`src/rtl/muldiv_sequencer.sv`:
```
// Iterative MULT/MULTU/DIV/DIVU engine for the HI/LO pair: WIDTH shift-add / restoring-divide steps, then sign fixup and a single write pulse.
// Optional MULDIV_EARLY_TERM_EN ends multiplies once the remaining multiplier bits are all zero.
module muldiv_sequencer #(
    parameter int WIDTH = 32,
    parameter int CNT_W = 6
) (
    input  logic             i_clk,
    input  logic             i_rst,
    input  logic             i_start,
    input  logic [1:0]       i_op,
    input  logic [WIDTH-1:0] i_operand_a,
    input  logic [WIDTH-1:0] i_operand_b,
    input  logic             i_flush,
    output logic             o_stall,
    output logic             o_busy,
    output logic             o_done,
    output logic             o_hilo_write,
    output logic [WIDTH-1:0] o_hi_out,
    output logic [WIDTH-1:0] o_lo_out,
    output logic             o_div_zero
);
    localparam logic [1:0] S_IDLE = 2'd0;
    localparam logic [1:0] S_RUN  = 2'd1;
    localparam logic [1:0] S_FIX  = 2'd2;
    localparam logic [1:0] S_DONE = 2'd3;

    logic [1:0]         r_state;
    logic               r_busy;
    logic               r_is_div;
    logic               r_neg_q;
    logic               r_neg_r;
    logic               r_divz;
    logic [CNT_W-1:0]   r_cnt;
    logic [WIDTH-1:0]   r_opd;
    logic [WIDTH-1:0]   r_hi;
    logic [WIDTH-1:0]   r_lo;
    logic [2*WIDTH-1:0] r_acc;

    logic               w_signed;
    logic               w_a_neg;
    logic               w_b_neg;
    logic               w_idle_or_done;
    logic               w_accept;
    logic               w_last;
    logic               w_early;
    logic [WIDTH-1:0]   w_a_abs;
    logic [WIDTH-1:0]   w_b_abs;
    logic [WIDTH-1:0]   w_fix_hi;
    logic [WIDTH-1:0]   w_fix_lo;
    logic [WIDTH:0]     w_mul_sum;
    logic [WIDTH:0]     w_rem_sh;
    logic [WIDTH:0]     w_trial;
    logic [2*WIDTH-1:0] w_mul_nxt;
    logic [2*WIDTH-1:0] w_mul_run;
    logic [2*WIDTH-1:0] w_div_nxt;
    logic [2*WIDTH-1:0] w_prod_fix;

    assign w_signed       = ~i_op[0];
    assign w_a_neg        = w_signed & i_operand_a[WIDTH-1];
    assign w_b_neg        = w_signed & i_operand_b[WIDTH-1];
    assign w_a_abs        = w_a_neg ? -i_operand_a : i_operand_a;
    assign w_b_abs        = w_b_neg ? -i_operand_b : i_operand_b;
    assign w_idle_or_done = (r_state == S_IDLE) || (r_state == S_DONE);
    assign w_accept       = i_start & ~i_flush & w_idle_or_done;

    // Multiply step: acc low half holds the not-yet-consumed multiplier bits.
    assign w_mul_sum = {1'b0, r_acc[2*WIDTH-1:WIDTH]} + (r_acc[0] ? {1'b0, r_opd} : {(WIDTH+1){1'b0}});
    assign w_mul_nxt = {w_mul_sum, r_acc[WIDTH-1:1]};

    // Restoring divide step: the 33-bit trial keeps the bit shifted out of rem.
    assign w_rem_sh  = {r_acc[2*WIDTH-1:WIDTH], r_acc[WIDTH-1]};
    assign w_trial   = w_rem_sh - {1'b0, r_opd};
    assign w_div_nxt = w_trial[WIDTH] ? {w_rem_sh[WIDTH-1:0], r_acc[WIDTH-2:0], 1'b0}
                                      : {w_trial[WIDTH-1:0],  r_acc[WIDTH-2:0], 1'b1};

`ifdef MULDIV_EARLY_TERM_EN
    logic [CNT_W-1:0] w_rem_bits;
    logic [WIDTH-1:0] w_mask;
    assign w_rem_bits = r_cnt - CNT_W'(1);
    assign w_mask     = (WIDTH'(1) << w_rem_bits) - WIDTH'(1);
    assign w_early    = ~r_is_div & ((w_mul_nxt[WIDTH-1:0] & w_mask) == {WIDTH{1'b0}});
    assign w_mul_run  = w_early ? (w_mul_nxt >> w_rem_bits) : w_mul_nxt;
`else
    assign w_early    = 1'b0;
    assign w_mul_run  = w_mul_nxt;
`endif

    assign w_last     = (r_cnt == CNT_W'(1)) | w_early;

    assign w_prod_fix = r_neg_q ? -r_acc : r_acc;
    assign w_fix_lo   = r_is_div ? (r_neg_q ? -r_acc[WIDTH-1:0] : r_acc[WIDTH-1:0])
                                 : w_prod_fix[WIDTH-1:0];
    assign w_fix_hi   = r_is_div ? (r_neg_r ? -r_acc[2*WIDTH-1:WIDTH] : r_acc[2*WIDTH-1:WIDTH])
                                 : w_prod_fix[2*WIDTH-1:WIDTH];

    always_ff @(posedge i_clk) begin
        if (i_rst) begin
            r_state  <= S_IDLE;
            r_busy   <= 1'b0;
            r_is_div <= 1'b0;
            r_neg_q  <= 1'b0;
            r_neg_r  <= 1'b0;
            r_divz   <= 1'b0;
            r_cnt    <= '0;
            r_opd    <= '0;
            r_acc    <= '0;
            r_hi     <= '0;
            r_lo     <= '0;
        end else begin
            case (r_state)
                S_IDLE: begin
                    if (w_accept) begin
                        r_state <= S_RUN;
                        r_busy  <= 1'b1;
                    end
                end
                S_RUN: begin
                    if (i_flush) begin
                        r_state <= S_IDLE;
                        r_busy  <= 1'b0;
                    end else begin
                        r_acc <= r_is_div ? w_div_nxt : w_mul_run;
                        r_cnt <= r_cnt - CNT_W'(1);
                        if (w_last) r_state <= S_FIX;
                    end
                end
                S_FIX: begin
                    r_busy <= 1'b0;
                    if (i_flush) begin
                        r_state <= S_IDLE;
                    end else begin
                        r_hi    <= w_fix_hi;
                        r_lo    <= w_fix_lo;
                        r_state <= S_DONE;
                    end
                end
                default: begin
                    r_state <= w_accept ? S_RUN : S_IDLE;
                    r_busy  <= w_accept;
                end
            endcase
            // Operand capture is shared by the IDLE and back-to-back DONE issue paths.
            if (w_accept) begin
                r_is_div <= i_op[1];
                r_neg_q  <= w_a_neg ^ w_b_neg;
                r_neg_r  <= w_a_neg;
                r_divz   <= i_op[1] & (i_operand_b == {WIDTH{1'b0}});
                r_opd    <= i_op[1] ? w_b_abs : w_a_abs;
                r_acc    <= {{WIDTH{1'b0}}, (i_op[1] ? w_a_abs : w_b_abs)};
                r_cnt    <= CNT_W'(WIDTH);
            end
        end
    end

    assign o_busy       = r_busy;
    assign o_done       = (r_state == S_DONE);
    assign o_hilo_write = (r_state == S_DONE);
    assign o_div_zero   = (r_state == S_DONE) & r_divz;
    assign o_hi_out     = r_hi;
    assign o_lo_out     = r_lo;
    assign o_stall      = r_busy | (i_start & w_idle_or_done);
endmodule

```
`config.mk`:
```
export PLATFORM = asap7
export DESIGN_NAME = muldiv_sequencer
export DESIGN_NICKNAME = d
export VERILOG_FILES = /design/src/rtl/muldiv_sequencer.sv
export SDC_FILE = /design/constraint.sdc
export NUM_CORES = 1
export LEC_CHECK = 0
export BUFFER_PORTS_ARGS = -buffer_cell BUFx2_ASAP7_75t_R
export CAP_MARGIN = 10
export CORE_ASPECT_RATIO = 1.75
export CORE_MARGIN = 1.5
export CORE_UTILIZATION = 30
export CORNER = TC
export DETAILED_ROUTE_END_ITERATION = 12
export PLACE_DENSITY = 0.51
export SYNTH_ARGS = -nofsm -noshare
export SYNTH_HDL_FRONTEND = slang
export SYNTH_SLANG_ARGS = --single-unit
```
`constraint.sdc`:
```
# times in ps, capacitances in fF
create_clock -name i_clk -period 1530 [get_ports i_clk]
set_input_delay 76.5 -clock i_clk [delete_from_list [all_inputs] [get_ports i_clk]]
set_output_delay 76.5 -clock i_clk [all_outputs]
set_load 2 [all_outputs]
```
==> results.json, run 1 <==
{
  "slew_viol_final": 0,
  "insertion_delay_ps": 97,
  "drt-vias-per-instance": 8.22,
  "io_buffers": 138,
  "vdd_drop_max_uv": 985,
  "rrSetupSlack_ps": 885,
  "fin_ws_ps": 885,
  "synth-compound-area-share": 0.301,
  "syn_area_per_cell_sq_um": 0.117,
  "start_util": 0.302,
  "fin_tns_setup_ps": 0,
  "period_share": 0.422,
  "grt.overflow.total": 0,
  "finClkSkew_ps": 23.9,
  "combPwrFrac": 0.344,
  "nets": 2281,
  "netlist_instances": 2213,
  "worst_pin_slew_ps": 264,
  "syn-num-nets": 2285,
  "cts-resized-gates": 0,
  "ys_seq_elements": 173,
  "die_w_um": 25.2,
  "post-route-min-period_ps": 645,
  "dp_slack_ps": 894,
  "critical_path_class": "reg2reg",
  "synth-xor-area-share": 0.165,
  "grt_setup_unrepaired": "no",
  "vias": 20600,
  "grt_pass1_vias": 18900,
  "synthAdderAreaFrac": 0.0224,
  "p_leak_nw": 269,
  "arrival_ps": 718,
  "switching_share": 0.330,
  "cts_setup_buffers": 0,
  "drtIter0Drc": 431,
  "internal_power_w": 0.000325,
  "critPathCaptureType": "flip-flop",
  "dp_hpwl_um": 6560,
  "p_per_area_nw_per_um2": 1770,
  "grt_pass1_wl_um": 12000,
  "gp_congestion": 0.626,
  "area_growth_pct": 6.19,
  "wl_m2_um": 2550,
  "synth_comb_area_leader": "compound AO/OA/AOI/OAI gates",
  "routed_wl_um": 8470,
  "r2r_cells": 11,
  "fin_hold_ws_ps": 26.2,
  "clockBufferDepth": 2,
  "timing.final.hold_violations": 0,
  "yosys_warnings": 1,
  "hp-class": "in2reg",
  "clkPwrFrac": 0.334,
  "syn_area_sq_um": 259,
  "crit_path_start": "r_acc[41]$_SDFFE_PP0P_",
  "synth_cell_types": 38,
  "dieArea_sq_um": 1050,
  "async_reset_ff_frac": 0,
  "max_cap_violations": 0,
  "cp_max_fo": 37,
  "setup.worst_path.end": "r_acc[41]$_SDFFE_PP0P_",
  "cts_made_buffers": 17,
  "dr.pass1.iters": 4,
  "pwr-share-seq": 0.322,
  "fmax_mhz": 1550,
  "die_h_um": 41.8,
  "drive_gt1_frac": 0.471,
  "power.switching_w": 0.000160,
  "io_pins": 139,
  "final_antenna_net_count": 0,
  "wl_m4_um": 464,
  "hold_buffers": 0,
  "routedWlPerCell_um": 3.38,
  "cts_htree_levels": 4,
  "numClockSinks": 173,
  "final_common_cell": "AO21x1",
  "dr_wl_m3_um": 4900,
  "start_kind": "flip-flop",
  "slew_headroom": 0.175,
  "rows": 143,
  "yosys.area_share.simple": 0.237,
  "ys_seq_area_frac": 0.195,
  "required_ps": 1603,
  "r2r_end": "r_acc[41]$_SDFFE_PP0P_",
  "outcome": "finished, final reports clean",
  "drc_errors": 0,
  "core-area_sq_um": 855,
  "nFillCells": 4072,
  "final-setup-viol-count": 0,
  "cts_root_buf": "BUFx8",
  "reg2reg_from": "r_acc[41]$_SDFFE_PP0P_",
  "cts_tree": "built",
  "clkTransAtPathRegs_ps": 15,
  "highest_layer": "M7",
  "n_antenna_cell": 0,
  "synth-main-ff-cell": "DFFHQNx1",
  "final_cell_mix": "236 x AO21x1, 207 x XNOR2x2, 184 x AND2x2",
  "grtUsageTotal": 0.0943,
  "grt_max_degree": 80
}
-- sequential cells by signal, indices dropped and copies added (netlist names) --
register,count
r_acc,64
o_lo_out,32
r_divz,1
o_hi_out,32
r_opd,32
r_is_div,1
r_neg_q,1
r_cnt,6
r_neg_r,1
r_state,2
o_busy,1
-- layout make-up --
| class | instances | area (sq um) | area share |
|---|---|---|---|
| Sequential cell | 173 | 50.5 | 0.184 |
| Clock buffer | 22 | 6.56 | 0.0239 |
| Multi-Input combinational cell | 1692 | 187 | 0.683 |
| Timing Repair Buffer | 162 | 12.5 | 0.0454 |
| Inverter | 163 | 7.16 | 0.0261 |
| Clock inverter | 9 | 2.06 | 0.00749 |
| Tap cell | 286 | 8.34 | 0.0304 |
-- cell families after synthesis --
logic type               count (synthesis)
AO/OA/AOI/OAI                          704
AND/OR/NAND/NOR                        679
buffers and inverters                  348
XOR/XNOR                               266
flip-flops                             173
adder cells (fa/ha/maj)                 43
-- power by group through the flow --
stage	sequential [W]	combinational, W	clock [W]
global placement	0.000160	0.000165	0
global route	0.000156	0.000173	0.000168
finish	0.000156	0.000167	0.000162
detailed placement	0.000160	0.000166	0
floorplan	0.000150	0.000149	0
CTS	0.000156	0.000166	0.000164
-- stage by stage --
step / instance area [sq um] / power [W] / instances / util
after CTS: 274 / 0.000486 / 2506 / 0.321
after global placement: 266 / 0.000326 / 2475 / 0.311
after detailed placement: 266 / 0.000326 / 2475 / 0.311
after floorplan: 259 / 0.000299 / 2213 / -
after global routing: 274 / 0.000497 / 2507 / 0.321
final: 274 / 0.000485 / 2507 / 0.321
-- layer usage --
metal  vias to the layer above  global-route usage
M7                           -             0.00172
M1                        7685                   -
M4                         212              0.0174
M5                           4              0.0426
M3                        1036               0.234
M2                       11700               0.156
M6                           4                   0
-- critical path, cell delays in order (launching register included) --
cell	delay [ps]
DFFHQNx1	116
INVx1	65
OA211x2	67
OR2x2	28
OA21x2	25
OR3x1	46
NAND2x1	28
AO211x2	104
AND3x1	51
XNOR2x2	37
AO21x1	20
OA211x2	37
-- cells in the mapped netlist (all sizes together) (14+ instances only) --
cell type  count  share of area
AO32          24          0.011
MAJ           41          0.021
NOR2          97          0.033
DFFHQN       173           0.20
AO21         236          0.080
OA211        135          0.061
AND2         184          0.062
OA21         133          0.053
INV          163          0.028
AO22          15         0.0076
AOI21         34          0.015
BUF          185          0.052
OR4           14         0.0055
NAND2        111          0.038
XOR2          58          0.036
XNOR2        208           0.13
AND3          80          0.027
AND5          16         0.0072
AO221         31          0.017
OR3           67          0.023
OAI21         35          0.016
AND4          37          0.015
AOI211        26          0.018
OR2           63          0.021
-- worst min-delay path by stage --
stage                        start                endpoint  depth (start not counted)
2_1_floorplan  r_divz$_SDFFE_PP0P_     r_divz$_SDFFE_PP0P_                          1
3_3_place_gp   r_divz$_SDFFE_PP0P_     r_divz$_SDFFE_PP0P_                          1
3_5_place_dp   r_divz$_SDFFE_PP0P_     r_divz$_SDFFE_PP0P_                          1
4_1_cts                      i_rst  r_opd[20]$_SDFFE_PP0P_                          2
5_1_grt                      i_rst  r_opd[20]$_SDFFE_PP0P_                          2
6_report                     i_rst  r_acc[17]$_SDFFE_PP0P_                          2
Note: power is estimated with default switching activity, not from simulation.
==> run 2: changes to the inputs <==
==> constraint.sdc (replaced) <==
# times in ps, capacitances in fF
create_clock -name i_clk -period 615 [get_ports i_clk]
set_input_delay 30.75 -clock i_clk [delete_from_list [all_inputs] [get_ports i_clk]]
set_output_delay 30.75 -clock i_clk [all_outputs]
set_load 2 [all_outputs]
==> results.json, run 2 (synthesized netlist as in run 1, its figures left out) <==
{
  "area_growth_pct": 9.13,
  "start_util": 0.302,
  "cts_made_buffers": 17,
  "clkTransAtPathRegs_ps": 16,
  "final_antenna_net_count": 0,
  "p_per_area_nw_per_um2": 4290,
  "final_cell_mix": "236 x AO21x1, 207 x XNOR2x2, 184 x AND2x2",
  "period_share": 0.906,
  "drt-vias-per-instance": 8.07,
  "reg2reg_from": "r_acc[37]$_SDFFE_PP0P_",
  "crit_slowest_cell": "DFFHQNx1",
  "die_w_um": 25.2,
  "outcome": "finished, final reports clean",
  "largest_reg_flops": 64,
  "final_common_cell": "AO21x1",
  "dp_hpwl_um": 6870,
  "fmax_mhz": 1800,
  "required_ps": 683,
  "timing.final.hold_violations": 0,
  "cts_setup_buffers": 0,
  "grt.overflow.total": 0,
  "crit_path_start": "r_acc[37]$_SDFFE_PP0P_",
  "wl_m2_um": 2610,
  "nets": 2380,
  "p_leak_nw": 283,
  "slew_viol_final": 0,
  "rrSetupSlack_ps": 58,
  "drive_gt1_frac": 0.494,
  "max_cap_violations": 0,
  "grt_max_degree": 64,
  "finClkSkew_ps": 19.7,
  "rows": 143,
  "fin_area_sq_um": 282,
  "cts_tree": "built",
  "n_antenna_cell": 0,
  "crit_chain": "INVx1 -> AO22x1 -> AO32x1 -> OA21x2 -> OR3x1 -> NAND2x1 -> AO211x2 -> BUFx6f -> AND3x1 -> XNOR2x2 -> AO21x1 -> OA211x2",
  "final-setup-viol-count": 0,
  "vias": 21000,
  "post-route-min-period_ps": 557,
  "dieArea_sq_um": 1050,
  "grt_pass1_vias": 19200,
  "max_stage_delay_ps": 92,
  "fin_ws_ps": 58.1,
  "insertion_delay_ps": 92,
  "cts_root_buf": "BUFx8",
  "placed_area_sq_um": 271,
  "wl_m4_um": 430,
  "cts_htree_levels": 4,
  "arrival_ps": 625,
  "core-area_sq_um": 855,
  "cts-resized-gates": 0,
  "routedWlPerCell_um": 3.31,
  "dp_slack_ps": 84.7,
  "io_buffers": 138,
  "dr.pass1.iters": 4,
  "fin_tns_setup_ps": 0,
  "grt_pass1_wl_um": 12200,
  "start_kind": "flip-flop",
  "io_pins": 139,
  "die_h_um": 41.8,
  "worst_pin_slew_ps": 216,
  "slew_headroom": 0.325,
  "clockBufferDepth": 2,
  "drtIter0Drc": 369,
  "dr_wl_m3_um": 5060,
  "routed_wl_um": 8620,
  "gp_congestion": 0.630,
  "critPathCaptureType": "flip-flop",
  "cp_max_fo": 37,
  "drc_errors": 0,
  "numClockSinks": 173,
  "grt_setup_unrepaired": "no",
  "hp-class": "in2reg",
  "largest-register": "r_acc",
  "post-route-util": 0.330,
  "hp-start": "i_operand_a[12]",
  "grtUsageTotal": 0.0955,
  "critical_path_class": "reg2reg",
  "vdd_drop_max_uv": 2630
}
[run 2: layout make-up]
| type | instances | area [sq um] |
|---|---|---|
| Fill cell | 4108 | 573 |
| Clock inverter | 9 | 1.68 |
| Clock buffer | 22 | 6.34 |
| Tap cell | 286 | 8.34 |
| Multi-Input combinational cell | 1692 | 187 |
| Inverter | 163 | 7.16 |
| Timing Repair Buffer | 261 | 20.6 |
| Sequential cell | 173 | 50.5 |
[run 2: per-layer routing]
metal,part of all wire,track usage,vias to the layer above
M2,0.30,0.159,11800
M1,-,-,7884
M3,0.59,0.241,1098
M5,0.060,0.0410,2
M4,0.050,0.0146,227
M6,0,0,0
M7,0,0,-
[run 2: worst max-delay path, delay by kind of cell (launching register included)]
kind            cells  cell delay [ps]
compound gates      6              195
simple gates        3              115
flops               1               92
buf+inv             2               78
xor+xnor            1               35
[run 2: through the flow]
stage | hold slack (ps) | total power (W) | std cells
2_1_floorplan | 43.9 | 0.000743 | 2213
3_3_place_gp | 57.2 | 0.000817 | 2535
3_5_place_dp | 57.2 | 0.000818 | 2535
4_1_cts | 0.250 | 0.00121 | 2606
5_1_grt | 3.62 | 0.00124 | 2606
6_report | 9.30 | 0.00121 | 2606
[run 2: path summary, 6_finish.rpt]
path                               end  cells past startpoint
max             r_acc[41]$_SDFFE_PP0P_                     12
min             r_opd[12]$_SDFFE_PP0P_                      4
max reg2reg     r_acc[41]$_SDFFE_PP0P_                     12
min reg2reg  o_lo_out[27]$_SDFFE_PP0P_                      2
[run 2: power breakdown]
group          switching [W]  internal, W  total, W  leakage [nW]
logic               0.000207     0.000228  0.000436           233
clock network       0.000166     0.000229  0.000395          11.3
registers          0.0000266     0.000352  0.000379          38.5
[run 2: repair_timing]
action,in CTS,in global routing
endpoints found under the hold margin,31,0
hold buffers,40,0
setup endpoints to repair,0,0
==> run 3: changes to the inputs <==
--- a/config.mk
+++ b/config.mk
@@ -7,12 +7,11 @@
 export LEC_CHECK = 0
 export BUFFER_PORTS_ARGS = -buffer_cell BUFx2_ASAP7_75t_R
 export CAP_MARGIN = 10
-export CORE_ASPECT_RATIO = 1.75
 export CORE_MARGIN = 1.5
-export CORE_UTILIZATION = 30
+export CORE_UTILIZATION = 40
 export CORNER = TC
 export DETAILED_ROUTE_END_ITERATION = 12
-export PLACE_DENSITY = 0.51
+export PLACE_DENSITY = 0.62
 export SYNTH_ARGS = -nofsm -noshare
 export SYNTH_HDL_FRONTEND = slang
 export SYNTH_SLANG_ARGS = --single-unit
==> results.json, run 3 (synthesized netlist as in run 1, its figures left out) <==
{
  "outcome": "finished, final reports clean",
  "io_pins": 139,
  "grtUsageTotal": 0.109,
  "final-setup-viol-count": 0,
  "final_common_cell": "AO21x1",
  "nets": 2337,
  "switching_share": 0.333,
  "start_util": 0.406,
  "hp-class": "in2reg",
  "dr.pass1.iters": 6,
  "slew_viol_final": 0,
  "drive_gt1_frac": 0.484,
  "p_per_area_nw_per_um2": 4270,
  "dp.cells": 2458,
  "crit_path_start": "r_acc[35]$_SDFFE_PP0P_",
  "rrSetupSlack_ps": 79,
  "clockBufferDepth": 2,
  "pwr-share-seq": 0.326,
  "largest-register": "r_acc",
  "dieArea_sq_um": 808,
  "cts_tree": "built",
  "internal_power_w": 0.000788,
  "critical_path_class": "reg2reg",
  "clkTransAtPathRegs_ps": 15,
  "critPathCaptureType": "flip-flop",
  "arrival_ps": 610,
  "io_buffers": 138,
  "drt-vias-per-instance": 8.39,
  "area_growth_pct": 7.21,
  "max_cap_violations": 0,
  "final_antenna_net_count": 0,
  "start_kind": "flip-flop",
  "final_cell_mix": "236 x AO21x1, 207 x XNOR2x2, 184 x AND2x2",
  "grt.overflow.total": 0,
  "die_w_um": 28.4,
  "cp_max_fo": 18,
  "n_antenna_cell": 0,
  "grt_max_degree": 87,
  "p_leak_nw": 277,
  "cts_setup_buffers": 0,
  "rows": 93,
  "power.switching_w": 0.000394,
  "die_h_um": 28.4,
  "r2r_cells": 12,
  "finClkSkew_ps": 10.9,
  "reg2reg_from": "r_acc[35]$_SDFFE_PP0P_",
  "worst_pin_slew_ps": 230,
  "cts_made_buffers": 17,
  "fmax_mhz": 1860,
  "numClockSinks": 173,
  "period_share": 0.872,
  "vias": 21100,
  "drtIter0Drc": 514,
  "instances_no_fill": 2511,
  "hold_buffers": 21,
  "clkPwrFrac": 0.325,
  "setup.worst_path.end": "r_acc[37]$_SDFFE_PP0P_",
  "routed_wl_um": 7510,
  "grt_setup_unrepaired": "no",
  "largest_reg_flops": 64,
  "timing.final.hold_violations": 0,
  "core-area_sq_um": 637,
  "combPwrFrac": 0.350,
  "routedWlPerCell_um": 2.99,
  "cts-resized-gates": 0,
  "cts_htree_levels": 4,
  "insertion_delay_ps": 87,
  "fin_tns_setup_ps": 0,
  "r2r_end": "r_acc[37]$_SDFFE_PP0P_",
  "grt_pass1_wl_um": 10800,
  "vdd_drop_max_uv": 3190,
  "dp_hpwl_um": 5750,
  "slew_headroom": 0.282,
  "post-route-min-period_ps": 536,
  "required_ps": 688,
  "drc_errors": 0,
  "grt_pass1_vias": 18100,
  "gp_congestion": 0.643,
  "cts_root_buf": "BUFx8"
}
-- run 3: per-layer routing --
| metal | GRT usage | part of all wire | routed length (um) |
|---|---|---|---|
| M5 | 0.0223 | 0.027 | 203 |
| M3 | 0.204 | 0.45 | 3390 |
| M4 | 0.0405 | 0.12 | 914 |
| M6 | 0 | 0.00040 | 3 |
| M2 | 0.264 | 0.40 | 2990 |
| M7 | 0 | 0 | 0 |
-- run 3: final cells by class --
type / count / area (sq um)
fill: 3249 / 360
multi-input combinational: 1692 / 187
sequential: 173 / 50.5
timing repair buffer: 218 / 17.1
inverter: 163 / 7.16
tap: 233 / 6.79
clock buffer: 20 / 5.79
clock inverter: 12 / 2.38
-- run 3: worst max-delay path: stages, from the launching register on --
cell and delay, ps:
DFFHQNx1 92, INVx1 52, AO22x1 40, AO32x1 38
OA21x2 27, OR3x1 44, NAND2x1 28, AO211x2 49
BUFx6f 32, AND2x2 25, XNOR2x2 34, AO21x1 20
OA211x2 36
-- run 3: how the worst min path moves through the flow --
stage / start / end / slack [ps] / cells after the start
after floorplan: i_operand_b[31] / r_divz$_SDFFE_PP0P_ / 44 / 2
after global placement: r_divz$_SDFFE_PP0P_ / r_divz$_SDFFE_PP0P_ / 54 / 1
after detailed placement: r_divz$_SDFFE_PP0P_ / r_divz$_SDFFE_PP0P_ / 52 / 1
after CTS: i_operand_b[12] / r_opd[12]$_SDFFE_PP0P_ / 0.6 / 4
after global routing: i_operand_b[12] / r_acc[12]$_SDFFE_PP0P_ / 1 / 4
final: i_operand_a[13] / r_acc[13]$_SDFFE_PP0P_ / 3 / 4
-- run 3: through the flow --
step / hold WS [ps] / total power, W / instance area (sq um) / utilization / setup WS (ps)
4_1_cts: 0.571 / 0.00118 / 277 / 0.435 / 92.7
5_1_grt: 1.13 / 0.00121 / 277 / 0.435 / 71.7
3_5_place_dp: 52.3 / 0.000801 / 267 / 0.420 / 98.6
2_1_floorplan: 43.9 / 0.000743 / 259 / - / 0.111
3_3_place_gp: 53.7 / 0.000800 / 267 / 0.420 / 101
6_report: 2.83 / 0.00118 / 277 / 0.435 / 78.5
-- run 3: power groups by stage --
stage | Sequential (W) | Combinational, W | Clock (W)
floorplan | 0.000373 | 0.000370 | 0
global placement | 0.000394 | 0.000405 | 0
detailed placement | 0.000395 | 0.000406 | 0
CTS | 0.000385 | 0.000410 | 0.000387
global route | 0.000386 | 0.000426 | 0.000399
finish | 0.000385 | 0.000414 | 0.000384
